==> config.mk <==
export PLATFORM = asap7
export DESIGN_NAME = qpu_ifu_bht_bpu
export DESIGN_NICKNAME = d
export VERILOG_FILES = /design/src/rtl/qpu_ifu_bht_bpu.sv
export SDC_FILE = /design/constraint.sdc
export NUM_CORES = 1
export LEC_CHECK = 0
export BUFFER_PORTS_ARGS = -buffer_cell BUFx3_ASAP7_75t_R
export CAP_MARGIN = 40
export CORE_MARGIN = 1
export CORE_UTILIZATION = 55
export CORNER = BC
export CTS_CLUSTER_DIAMETER = 25
export CTS_CLUSTER_SIZE = 25
export DETAILED_ROUTE_END_ITERATION = 8
export PLACE_DENSITY = 0.73
export SLEW_MARGIN = 20
export SYNTH_ARGS = -nofsm -noshare
export SYNTH_HDL_FRONTEND = slang
export SYNTH_SLANG_ARGS = --single-unit
==> constraint.sdc <==
# times in ps, capacitances in fF
create_clock -name clk -period 590 [get_ports clk]
set_input_delay 118 -clock clk [delete_from_list [all_inputs] [get_ports clk]]
set_output_delay 118 -clock clk [all_outputs]
set_load 0.5 [all_outputs]
==> src/rtl/qpu_ifu_bht_bpu.sv <==
// rtl/qpu_ifu_bht_bpu.sv - IFU branch predictor: direct-mapped BHT of saturating counters with BTFN fallback
module qpu_ifu_bht_bpu #(
  parameter int PC_SIZE   = 32,
  parameter int XLEN      = 32,
  parameter int BHT_DEPTH = 64,
  parameter int PC_LSB    = 2,
  parameter int CNT_W     = 2,
  parameter int PRDT_MODE = 1
) (
  input  logic               clk,
  input  logic               rst,
  input  logic [PC_SIZE-1:0] i_pc,
  input  logic               i_dec_bxx,
  input  logic [XLEN-1:0]    i_dec_bjp_imm,
  output logic               o_prdt_taken,
  output logic               o_prdt_hit,
  output logic [PC_SIZE-1:0] o_prdt_pc_add_op1,
  output logic [PC_SIZE-1:0] o_prdt_pc_add_op2,
  input  logic               i_upd_vld,
  input  logic [PC_SIZE-1:0] i_upd_pc,
  input  logic               i_upd_taken,
  input  logic               i_bht_clr
);

  localparam int IDX_W = $clog2(BHT_DEPTH);
  localparam logic [CNT_W-1:0] CNT_WT  = CNT_W'(1) << (CNT_W - 1);
  localparam logic [CNT_W-1:0] CNT_WNT = CNT_WT - CNT_W'(1);
  localparam logic [CNT_W-1:0] CNT_MAX = {CNT_W{1'b1}};
  localparam logic             MODE_BHT = (PRDT_MODE != 0);

  logic [BHT_DEPTH-1:0] r_vld;
  logic [CNT_W-1:0]     r_cnt [BHT_DEPTH];

  logic [IDX_W-1:0] w_ridx;
  logic [IDX_W-1:0] w_widx;
  logic [CNT_W-1:0] w_cnt_cur;
  logic [CNT_W-1:0] w_cnt_nxt;
  logic             w_upd_en;
  logic             w_clr_en;
  logic             w_unused_bits;

  assign w_ridx   = i_pc[PC_LSB+IDX_W-1:PC_LSB];
  assign w_widx   = i_upd_pc[PC_LSB+IDX_W-1:PC_LSB];
  assign w_upd_en = MODE_BHT & i_upd_vld;
  assign w_clr_en = MODE_BHT & i_bht_clr;

  // Bits outside the index field (and imm bits above the PC width) carry no meaning here.
  assign w_unused_bits = &{1'b0, i_upd_pc, i_dec_bjp_imm};

  // Lookup: valid entry supplies the counter MSB, otherwise the offset sign gives BTFN.
  always_comb begin
    o_prdt_hit   = MODE_BHT & i_dec_bxx & r_vld[w_ridx];
    o_prdt_taken = i_dec_bxx & (o_prdt_hit ? r_cnt[w_ridx][CNT_W-1] : i_dec_bjp_imm[XLEN-1]);
  end

  assign o_prdt_pc_add_op1 = i_pc;
  assign o_prdt_pc_add_op2 = i_dec_bjp_imm[PC_SIZE-1:0];

  // Next counter value: fresh entries start weak, trained entries saturate at both ends.
  always_comb begin
    w_cnt_cur = r_cnt[w_widx];
    w_cnt_nxt = w_cnt_cur;
    if (!r_vld[w_widx]) begin
      w_cnt_nxt = i_upd_taken ? CNT_WT : CNT_WNT;
    end else if (i_upd_taken) begin
      if (w_cnt_cur != CNT_MAX) w_cnt_nxt = w_cnt_cur + CNT_W'(1);
    end else begin
      if (w_cnt_cur != '0) w_cnt_nxt = w_cnt_cur - CNT_W'(1);
    end
  end

  // Table state: async reset, clear wins over a same-cycle update, clear keeps counters.
  always_ff @(posedge clk or posedge rst) begin
    if (rst) begin
      r_vld <= '0;
      for (int i = 0; i < BHT_DEPTH; i++) r_cnt[i] <= '0;
    end else if (w_clr_en) begin
      r_vld <= '0;
    end else if (w_upd_en) begin
      r_vld[w_widx] <= 1'b1;
      r_cnt[w_widx] <= w_cnt_nxt;
    end
  end

endmodule

==> flow_summary_export.csv, run 1 <==
group,metric,value,unit
floorplanning,start_util,55.65,%
timing,worst_pin_slew,182.8,ps
synthesis,ys_warn_count,1,
synthesis,synthArstFlopShare,100.0,%
worst_setup_path,slowest_delay,28,ps
clock_tree,cts_resized,0,
global_routing,gr-usage-all-layers,14.51,%
synthesis,ys_ff_latch,192,
synthesis,synthDistinctLibCells,43,
global_routing,grt_overflow,0,
timing,setup_viol,0,
clock_tree,cts.sink_count,192,
synthesis,netlist_area,206.2,um2
timing,timing.fmax,2089,MHz
global_routing,grt_max_degree,82,
drt,wl_m4,959,um
drt,vias_per_cell,8.922,
drt,wl_per_cell,3.020,um
placement,dp_slack,98.49,ps
floorplanning,die-height,21.36,um
timing,max_slew_margin,42.88,%
layout,fin_cells,1845,
floorplanning,core,370.6,um2
synthesis,synth_most_common_cell,"NAND2x1",
timing,finalClockSkew,6.040,ps
worst_setup_path,arrival,361,ps
worst_setup_path,critPathSlowestCell,"BUFx3",
drt,wl_m2,1703,um
timing,slew_viol_final,0,
global_routing,grt_pass1_vias,13940,
hold_path,min_path_cells,1,
drt,detail-route-antenna-nets,0,
synthesis,synth_top_cell_area_share,35.29,%
pwr,powerDensity,5776,mW/mm2
drt,route.detailed.drc,0,
timing,period_share,81.12,%
worst_setup_path,critPathLaunchType,"input port",
drt,first_iter_violations,578,
clock_tree,htreeDepth,4,
worst_setup_path,cp.depth,12,
pwr,leakage,121.3,nW
run_status,outcome,"complete, no violations",
floorplanning,die_x,21.36,um
pwr,max-vdd-ir-drop,2.454,mV
floorplanning,io-pin-count,168,
drt,top_layer,"M6",
placement,dpl.cell_count,1813,
layout,area_growth,3.923,%
layout,final_nets,1793,
timing,hold_viol,0,
placement,gp_congestion,0.5969,
worst_setup_path,cp-end-kind,"output pin",
worst_setup_path,critPathKind,"in -> out",
hold_path,hold_path_class,"reg -> reg",
synthesis,synth.yosys.seq_area_share,35.29,%
floorplanning,die-area,456.4,um2
timing,totalNegativeSetupSlack,0,ps
synthesis,synth_common_cells,"NAND2x1 (262), DFFASRHQNx1 (192), BUFx2 (173), OA211x2 (166), INVx1 (127)",
flow_run,maxCapViolations,0,
synthesis,synthTopCellsByArea,"DFFASRHQNx1 (35%), NAND2x1 (11%), OA211x2 (9.4%), BUFx2 (6.1%), AO221x1 (5.0%)",
synthesis,synthCells,1625,
clock_tree,postCtsSetupRepairBufs,0,
worst_setup_path,worstPathRequired,472,ps
timing,finalWorstSetupSlack,111.4,ps
drt,m3WireLength,2721,um
synthesis,yosysTopAreaCell,"DFFASRHQNx1",
placement,numPortBuffers,27,
worst_setup_path,path_delay_family,"buffers and inverters",
timing,finalCriticalPeriod,478.6,ps
clock_tree,postCtsHoldBufs,0,
layout,final_util,57.84,%
drt,wl,5571,um
clock_tree,worstSkewPairLatency,67,ps
synthesis,synth-main-ff-cell,"DFFASRHQNx1",
worst_setup_path,crit_path_cell_trace,"BUFx3, BUFx16f, BUFx3, NAND2x1, OA211x2, OR3x1, AND3x1, OR3x1, AND3x1, AO21x1, AO21x1, BUFx3",
clock_tree,cts_tree,"built",
clock_tree,root_buffer,"BUFx4",
clock_tree,clk_pin_slew_worst_paths,15,ps
timing,rsz0062_at_grt,"false",
global_routing,grt_first_pass_wirelength,8168,um
synthesis,avgSynthCellArea,0.1269,um2
placement,place_hpwl,3662,um
layout,diodes,0,
placement,post_dp_cell_area,208.4,um2
layout,drive_gt1_share,28.48,%
worst_setup_path,r2r_cells,9,
floorplanning,std_cell_rows,71,
worst_setup_path,cp_num_buf_inv,4,
drt,firstDrtPassIters,5,
layout,final_cell_area,214.3,um2
worst_setup_path,critPathMostFrequentCell,"BUFx3",
clock_tree,cts-buffers-inserted,17,
worst_setup_path,crit_fanout,47,
clock_tree,cts.path.max_buffers,2,
drt,vias,16460,
-- stage by stage --
step / power, mW / hold slack [ps]
after global placement: 0.7977 / 38.27
after global routing: 1.264 / 39.43
after detailed placement: 0.8024 / 38.39
after floorplan: 0.7846 / 36.96
final: 1.238 / 38.51
after CTS: 1.232 / 38.58
-- cells by family after synthesis --
kind of cell           after synthesis  synth area share, %
and+or+nand+nor                    583                24.96
AOI/OAI and AO/OA                  510                28.71
buffers and inverters              339                11.01
DFF                                192                35.29
other                                1              0.02121
-- state kept, by name, summed over array words and instances (netlist names) --
name / cells
r_vld: 64
r_cnt: 128
-- area by class of cell --
class                           instances  area [um2]
Fill cell                            2111       156.3
Timing Repair Buffer                   66       6.998
Multi-Input combinational cell       1093       110.7
Clock buffer                           26       5.190
Inverter                              129       5.701
Tap cell                              142       4.141
Clock inverter                          5      0.4228
Sequential cell                       192       72.78
Tie cell                              192       8.398
-- worst paths after layout --
| path | startpoint | end | slack [ps] |
|---|---|---|---|
| max in group asynchronous | rst | r_cnt[88] | 432 |
| min in group asynchronous | rst | r_cnt[55] | 55 |
| worst min-delay path | r_vld[32] | r_vld[32] | 39 |
| worst max register to register | r_cnt[31] | r_cnt[98] | 249 |
| worst min register to register | r_vld[32] | r_vld[32] | 39 |
| worst max-delay path | i_pc[3] | o_prdt_taken | 111 |
-- report_power, final --
group	total (mW)	switching (mW)	leakage (nW)	internal, mW
sequential	0.469	0.0370	22.5	0.432
combinational	0.331	0.189	93.6	0.141
clock	0.438	0.187	5.23	0.251
total	1.24	0.414	121	0.824
-- cells in the final DEF (no fill, tap or decap), types with 47 or more instances in the layout --
cell type	Yosys	layout
OA21x2	75	75
DFFASRHQNx1	192	192
INVx1	127	126
AO221x1	71	71
OAI21x1	52	52
AO21x1	87	87
NAND2x1	262	262
AND3x1	52	52
BUFx3	22	57
TIEHIx1	1	192
NOR2x1	47	47
OA211x2	166	166
OR2x2	87	87
OR3x1	91	91
-- layer usage --
| layer | vias up | GRT usage, % |
|---|---|---|
| M1 | 5546 | - |
| M4 | 180 | 3.744 |
| M5 | 34 | 3.090 |
| M7 | - | 0 |
| M2 | 9104 | 34.19 |
| M3 | 1598 | 29.32 |
| M6 | 0 | 0.9885 |
Power figures use the tool's default switching activity.
==> run 2, diff against run 1 <==
--- a/config.mk
+++ b/config.mk
@@ -13,7 +13,7 @@
 export CTS_CLUSTER_DIAMETER = 25
 export CTS_CLUSTER_SIZE = 25
 export DETAILED_ROUTE_END_ITERATION = 8
-export PLACE_DENSITY = 0.73
+export PLACE_DENSITY = 0.76
 export SLEW_MARGIN = 20
 export SYNTH_ARGS = -nofsm -noshare
 export SYNTH_HDL_FRONTEND = slang
==> constraint.sdc (replaced) <==
# times in ps, capacitances in fF
create_clock -name clk -period 430 [get_ports clk]
set_input_delay 86 -clock clk [delete_from_list [all_inputs] [get_ports clk]]
set_output_delay 86 -clock clk [all_outputs]
set_load 0.5 [all_outputs]
==> run 2 against run 1 <==
Effect of this change: global-route usage increased by 0.33 points; via count increased by 0.81%; critical path depth decreased by 1; clock-buffer cell count decreased by 6; final cell count increased by 1.2%; sequential share of layout area decreased by 0.27 points; design area increased by 0.80%; largest cell class unchanged; first-iteration DRC count increased by 21%.
==> flow_summary_export.csv, run 2 (synthesized netlist as in run 1, its figures left out) <==
group,metric,value,unit
timing,period_share,95.92,%
flow_run,maxCapViolations,0,
worst_setup_path,critPathKind,"in -> out",
worst_setup_path,critPathLaunchType,"input port",
worst_setup_path,cp_num_buf_inv,4,
floorplanning,die-area,456.4,um2
drt,wl_m2,1744,um
clock_tree,cts-buffers-inserted,17,
global_routing,grt_overflow,0,
floorplanning,die_x,21.36,um
layout,final_nets,1815,
layout,drive_gt1_share,29.43,%
placement,gp_congestion,0.6178,
worst_setup_path,rr_endpoint,"r_cnt[70]",
worst_setup_path,worstPathRequired,344,ps
worst_setup_path,rrSetupSlack,127,ps
timing,hold_viol,0,
floorplanning,std_cell_rows,71,
timing,rsz0062_at_grt,"false",
clock_tree,cts.sink_count,192,
placement,place_hpwl,3736,um
drt,detail-route-antenna-nets,0,
clock_tree,htreeDepth,4,
worst_setup_path,path_delay_family,"compound AO/OA/AOI/OAI gates",
pwr,pwr-share-comb,27.9,%
timing,slew_viol_final,0,
global_routing,grt_pass1_vias,13990,
layout,final_cell_mix,"NAND2x1 (262), DFFASRHQNx1 (192), TIEHIx1 (192)",
placement,post_dp_cell_area,210.4,um2
pwr,seqPwrFrac,38.6,%
clock_tree,clk_pin_slew_worst_paths,14,ps
drt,first_iter_violations,698,
pwr,switching_share,35.76,%
global_routing,gr-usage-all-layers,14.84,%
global_routing,grt_max_degree,86,
run_status,outcome,"complete, no violations",
pwr,max-vdd-ir-drop,2.661,mV
layout,layout.cells.most_common,"NAND2x1",
floorplanning,core,370.6,um2
placement,dpl.cell_count,1835,
pwr,p_int,1.074,mW
timing,finalCriticalPeriod,412.5,ps
clock_tree,cts.path.max_buffers,2,
worst_setup_path,r2r-start,"r_cnt[0]",
drt,firstDrtPassIters,5,
layout,largest_register_ff_count,128,
worst_setup_path,r2r_cells,9,
hold_path,hold_path_class,"in -> async",
clock_tree,postCtsSetupRepairBufs,0,
floorplanning,start_util,55.65,%
worst_setup_path,arrival,326,ps
layout,area_growth,4.757,%
layout,fin_cells,1868,
clock_tree,root_buffer,"BUFx4",
clock_tree,postCtsHoldBufs,0,
timing,setup_viol,0,
drt,route.detailed.drc,0,
drt,m3WireLength,2806,um
timing,worst_pin_slew,247.2,ps
layout,biggestRegsByFlops,"r_cnt x128, r_vld x64",
clock_tree,worstSkewPairLatency,69,ps
worst_setup_path,cp-end-kind,"output pin",
worst_setup_path,crit_fanout,32,
worst_setup_path,slowest_delay,35,ps
floorplanning,die-height,21.36,um
drt,wl_per_cell,3.059,um
timing,finalClockSkew,6.950,ps
pwr,switching_power,0.5979,mW
global_routing,grt_first_pass_wirelength,8323,um
clock_tree,cts_tree,"built",
worst_setup_path,crit_path_cell_trace,"BUFx3, INVx1, BUFx6f, OA211x2, OA21x2, OA33x2, OA211x2, AOI211x1, AND3x1, AO21x1, BUFx3",
timing,max_slew_margin,22.76,%
layout,top_register,"r_cnt",
pwr,powerDensity,7739,mW/mm2
layout,final_cell_area,216.1,um2
floorplanning,io-pin-count,168,
drt,wl_m4,1009,um
timing,timing.fmax,2424,MHz
worst_setup_path,critPathSlowestCell,"OA211x2",
layout,fillers,1984,
drt,vias_per_cell,8.884,
drt,vias,16600,
pwr,leakage,122.4,nW
placement,numPortBuffers,27,
layout,diodes,0,
pwr,clockPowerShare,33.5,%
clock_tree,cts_resized,0,
drt,wl,5714,um
timing,totalNegativeSetupSlack,0,ps
## run 2: cell types whose count changed in the layout (fill, tap and decap cells not counted), sizes merged
cell | previous run | this run
BUF | 92 | 108
INV | 134 | 140
CKINVDC | 0 | 1
## run 2: worst max path at each step
stage	start	end	slack, ps	cells after the start
floorplan	i_pc[3]	o_prdt_taken	66	10
global route	i_pc[2]	o_prdt_taken	8	11
global placement	i_pc[2]	o_prdt_taken	23	11
finish	i_pc[2]	o_prdt_taken	18	11
detailed placement	i_upd_pc[4]	r_cnt[114]	23	10
CTS	i_pc[2]	o_prdt_taken	21	11
## run 2: layout make-up
| cell class | instances | area, um2 | area share [%] |
|---|---|---|---|
| clock buffers | 20 | 4.010 | 1.856 |
| multi-input cells | 1093 | 110.7 | 51.24 |
| inverters | 129 | 5.715 | 2.645 |
| clock inverters | 12 | 1.327 | 0.6141 |
| well taps | 142 | 4.141 | 1.916 |
| flip-flops and latches | 192 | 72.78 | 33.69 |
| tie cells | 192 | 8.398 | 3.887 |
| repair buffers | 88 | 8.981 | 4.157 |
## run 2: layer usage
| metal | vias to the layer above | track usage (%) |
|---|---|---|
| M3 | 1719 | 29.95 |
| M1 | 5591 | - |
| M7 | - | 0.02469 |
| M6 | 2 | 0.3158 |
| M2 | 9075 | 34.81 |
| M5 | 22 | 2.788 |
| M4 | 187 | 4.844 |
## run 2: worst register-to-register path, stage by stage, from the launching register on
cell and delay (ps):
DFFASRHQNx1 48, NAND2x1 9, OA211x2 29, OA21x2 17
OR4x1 25, AOI22x1 15, AND4x1 37, OA21x2 39
BUFx6f 31, OA211x2 36
## run 2: through the flow
stage          setup WS [ps]  hold slack [ps]  util (%)  power (mW)
2_1_floorplan          65.99            36.96         -       1.071
3_3_place_gp           23.37            38.26     56.69       1.107
3_5_place_dp           23.46            38.45     56.77       1.113
4_1_cts                20.58            38.72     58.21       1.661
5_1_grt                8.145            40.17     58.30       1.704
6_report               17.54            36.99     58.30       1.672
## run 2: power groups by stage
stage               clock network (mW)  logic (mW)  registers [mW]
finish                           0.561       0.466           0.645
CTS                              0.559       0.457           0.645
global placement                     0       0.450           0.657
detailed placement                   0       0.456           0.657
floorplan                            0       0.418           0.653
global route                     0.577       0.480           0.647
==> run 3, diff against run 2 <==
--- a/config.mk
+++ b/config.mk
@@ -13,7 +13,7 @@
 export CTS_CLUSTER_DIAMETER = 25
 export CTS_CLUSTER_SIZE = 25
 export DETAILED_ROUTE_END_ITERATION = 8
-export PLACE_DENSITY = 0.76
+export PLACE_DENSITY = 0.73
 export SLEW_MARGIN = 20
 export SYNTH_ARGS = -nofsm -noshare
 export SYNTH_HDL_FRONTEND = slang
==> constraint.sdc (replaced) <==
# times in ps, capacitances in fF
create_clock -name clk -period 410 [get_ports clk]
set_input_delay 82 -clock clk [delete_from_list [all_inputs] [get_ports clk]]
set_output_delay 82 -clock clk [all_outputs]
set_load 0.5 [all_outputs]
==> run 3 against run 2 <==
Effect of this change: sequential share of layout area fell by 0.16 points; clock skew fell by 1.0 ps; via count down 1.2%; critical path depth unchanged; first-iteration DRC count decreased by 6.3%; combinational power increased by 5.4%; critical endpoint unchanged; largest power group unchanged.
==> flow_summary_export.csv, run 3 (synthesized netlist as in run 1, its figures left out) <==
group,metric,value,unit
timing,worst_pin_slew,124.7,ps
placement,gp_congestion,0.6070,
clock_tree,htreeDepth,4,
pwr,switching_power,0.6015,mW
layout,diodes,0,
pwr,clockPowerShare,34.3,%
pwr,max-vdd-ir-drop,4.110,mV
clock_tree,clk_pin_slew_worst_paths,13,ps
clock_tree,cts_resized,0,
clock_tree,cts_tree,"built",
timing,totalNegativeSetupSlack,0,ps
timing,slew_viol_final,0,
global_routing,grt_pass1_vias,14270,
pwr,powerDensity,8186,mW/mm2
pwr,leakage,123.6,nW
pwr,power,1.777,mW
pwr,p_int,1.175,mW
layout,drive_gt1_share,29.80,%
timing,max_slew_margin,61.03,%
flow_run,maxCapViolations,0,
floorplanning,std_cell_rows,71,
floorplanning,die-area,456.4,um2
pwr,seqPwrFrac,38.0,%
worst_setup_path,critPathLaunchType,"input port",
placement,numPortBuffers,27,
timing,rsz0062_at_grt,"false",
floorplanning,die-height,21.36,um
worst_setup_path,cp-end-kind,"output pin",
drt,vias_per_cell,8.733,
worst_setup_path,critPathKind,"in -> out",
clock_tree,cts-buffers-inserted,17,
clock_tree,postCtsSetupRepairBufs,0,
worst_setup_path,crit_fanout,32,
timing,hold_viol,0,
global_routing,gr-usage-all-layers,14.83,%
drt,first_iter_violations,654,
layout,area_growth,5.245,%
placement,dpl.cell_count,1845,
drt,detail-route-antenna-nets,0,
drt,route.detailed.drc,0,
timing,finalWorstSetupSlack,19.87,ps
drt,firstDrtPassIters,5,
layout,biggestRegsByFlops,"r_cnt x128, r_vld x64",
pwr,switching_share,33.85,%
layout,final_cell_mix,"NAND2x1 (262), DFFASRHQNx1 (192), TIEHIx1 (192)",
timing,finalCriticalPeriod,390.1,ps
placement,dp_slack,21.14,ps
clock_tree,cts.sink_count,192,
layout,layout.cells.most_common,"NAND2x1",
clock_tree,worstSkewPairLatency,68,ps
drt,wl_per_cell,3.007,um
worst_setup_path,worstPathRequired,328,ps
layout,top_register,"r_cnt",
clock_tree,root_buffer,"BUFx4",
placement,place_hpwl,3832,um
timing,timing.fmax,2563,MHz
layout,fin_cells,1877,
hold_path,hold_path_class,"in -> async",
floorplanning,die_x,21.36,um
timing,period_share,95.15,%
worst_setup_path,arrival,308,ps
global_routing,grt_overflow,0,
run_status,outcome,"complete, no violations",
global_routing,grt_max_degree,85,
floorplanning,core,370.6,um2
floorplanning,start_util,55.65,%
layout,largest_register_ff_count,128,
drt,wl,5645,um
clock_tree,cts.path.max_buffers,2,
layout,final_util,58.57,%
drt,vias,16390,
global_routing,grt_first_pass_wirelength,8347,um
layout,final_nets,1825,
clock_tree,postCtsHoldBufs,0,
pwr,pwr-share-comb,27.7,%
floorplanning,io-pin-count,168,
timing,finalClockSkew,5.909,ps
timing,setup_viol,0,
-- run 3: routing by layer --
| layer | global-route usage (%) | vias to the layer above | wire length [um] |
|---|---|---|---|
| M1 | - | 5610 | - |
| M2 | 34.23 | 8903 | 1680 |
| M3 | 30.05 | 1676 | 2766 |
| M4 | 4.852 | 175 | 1038 |
| M5 | 3.126 | 28 | 142 |
| M6 | 0.4530 | 0 | 18 |
| M7 | 0.03704 | - | 0 |
-- run 3: worst paths after layout --
| kind | cells after the start | end | slack, ps | start |
|---|---|---|---|---|
| min | 2 | r_cnt[51] | 23 | rst |
| max reg2reg | 9 | r_cnt[68] | 122 | r_cnt[0] |
| max | 11 | o_prdt_taken | 20 | i_pc[2] |
| min reg2reg | 1 | r_vld[8] | 39 | r_vld[8] |
| max in group asynchronous | 4 | r_cnt[97] | 268 | rst |
| min in group clk | 1 | r_vld[8] | 39 | r_vld[8] |
-- run 3: cell type report --
cell class | count | area, um2
repair buffers | 98 | 9.914
clock inverters | 6 | 0.5103
clock buffers | 25 | 4.899
well taps | 142 | 4.141
inverters | 129 | 5.715
tie cells | 192 | 8.398
fillers | 2001 | 153.5
multi-input cells | 1093 | 110.7
flip-flops and latches | 192 | 72.78
-- run 3: metrics by stage --
step                hold slack (ps)  instance area (um2)
finish                        22.92                217.1
global route                  21.01                217.1
CTS                           38.23                216.7
detailed placement            38.45                211.3
global placement              38.11                211.0
floorplan                     36.96                214.6
-- run 3: power groups by stage --
stage / Clock (mW) / Combinational (mW) / Sequential, mW
after floorplan: 0 / 0.439 / 0.685
after global placement: 0 / 0.477 / 0.688
after detailed placement: 0 / 0.482 / 0.688
after CTS: 0.608 / 0.483 / 0.676
after global routing: 0.630 / 0.507 / 0.678
final: 0.610 / 0.491 / 0.675
-- run 3: worst max-delay path: stages --
cell and delay [ps]:
BUFx3 16, INVx1 10, BUFx6f 20, OA211x2 38, OR3x1 23, OA211x2 27, OR3x1 25, AND3x1 15
AO21x1 16, AO21x1 14, BUFx3 12
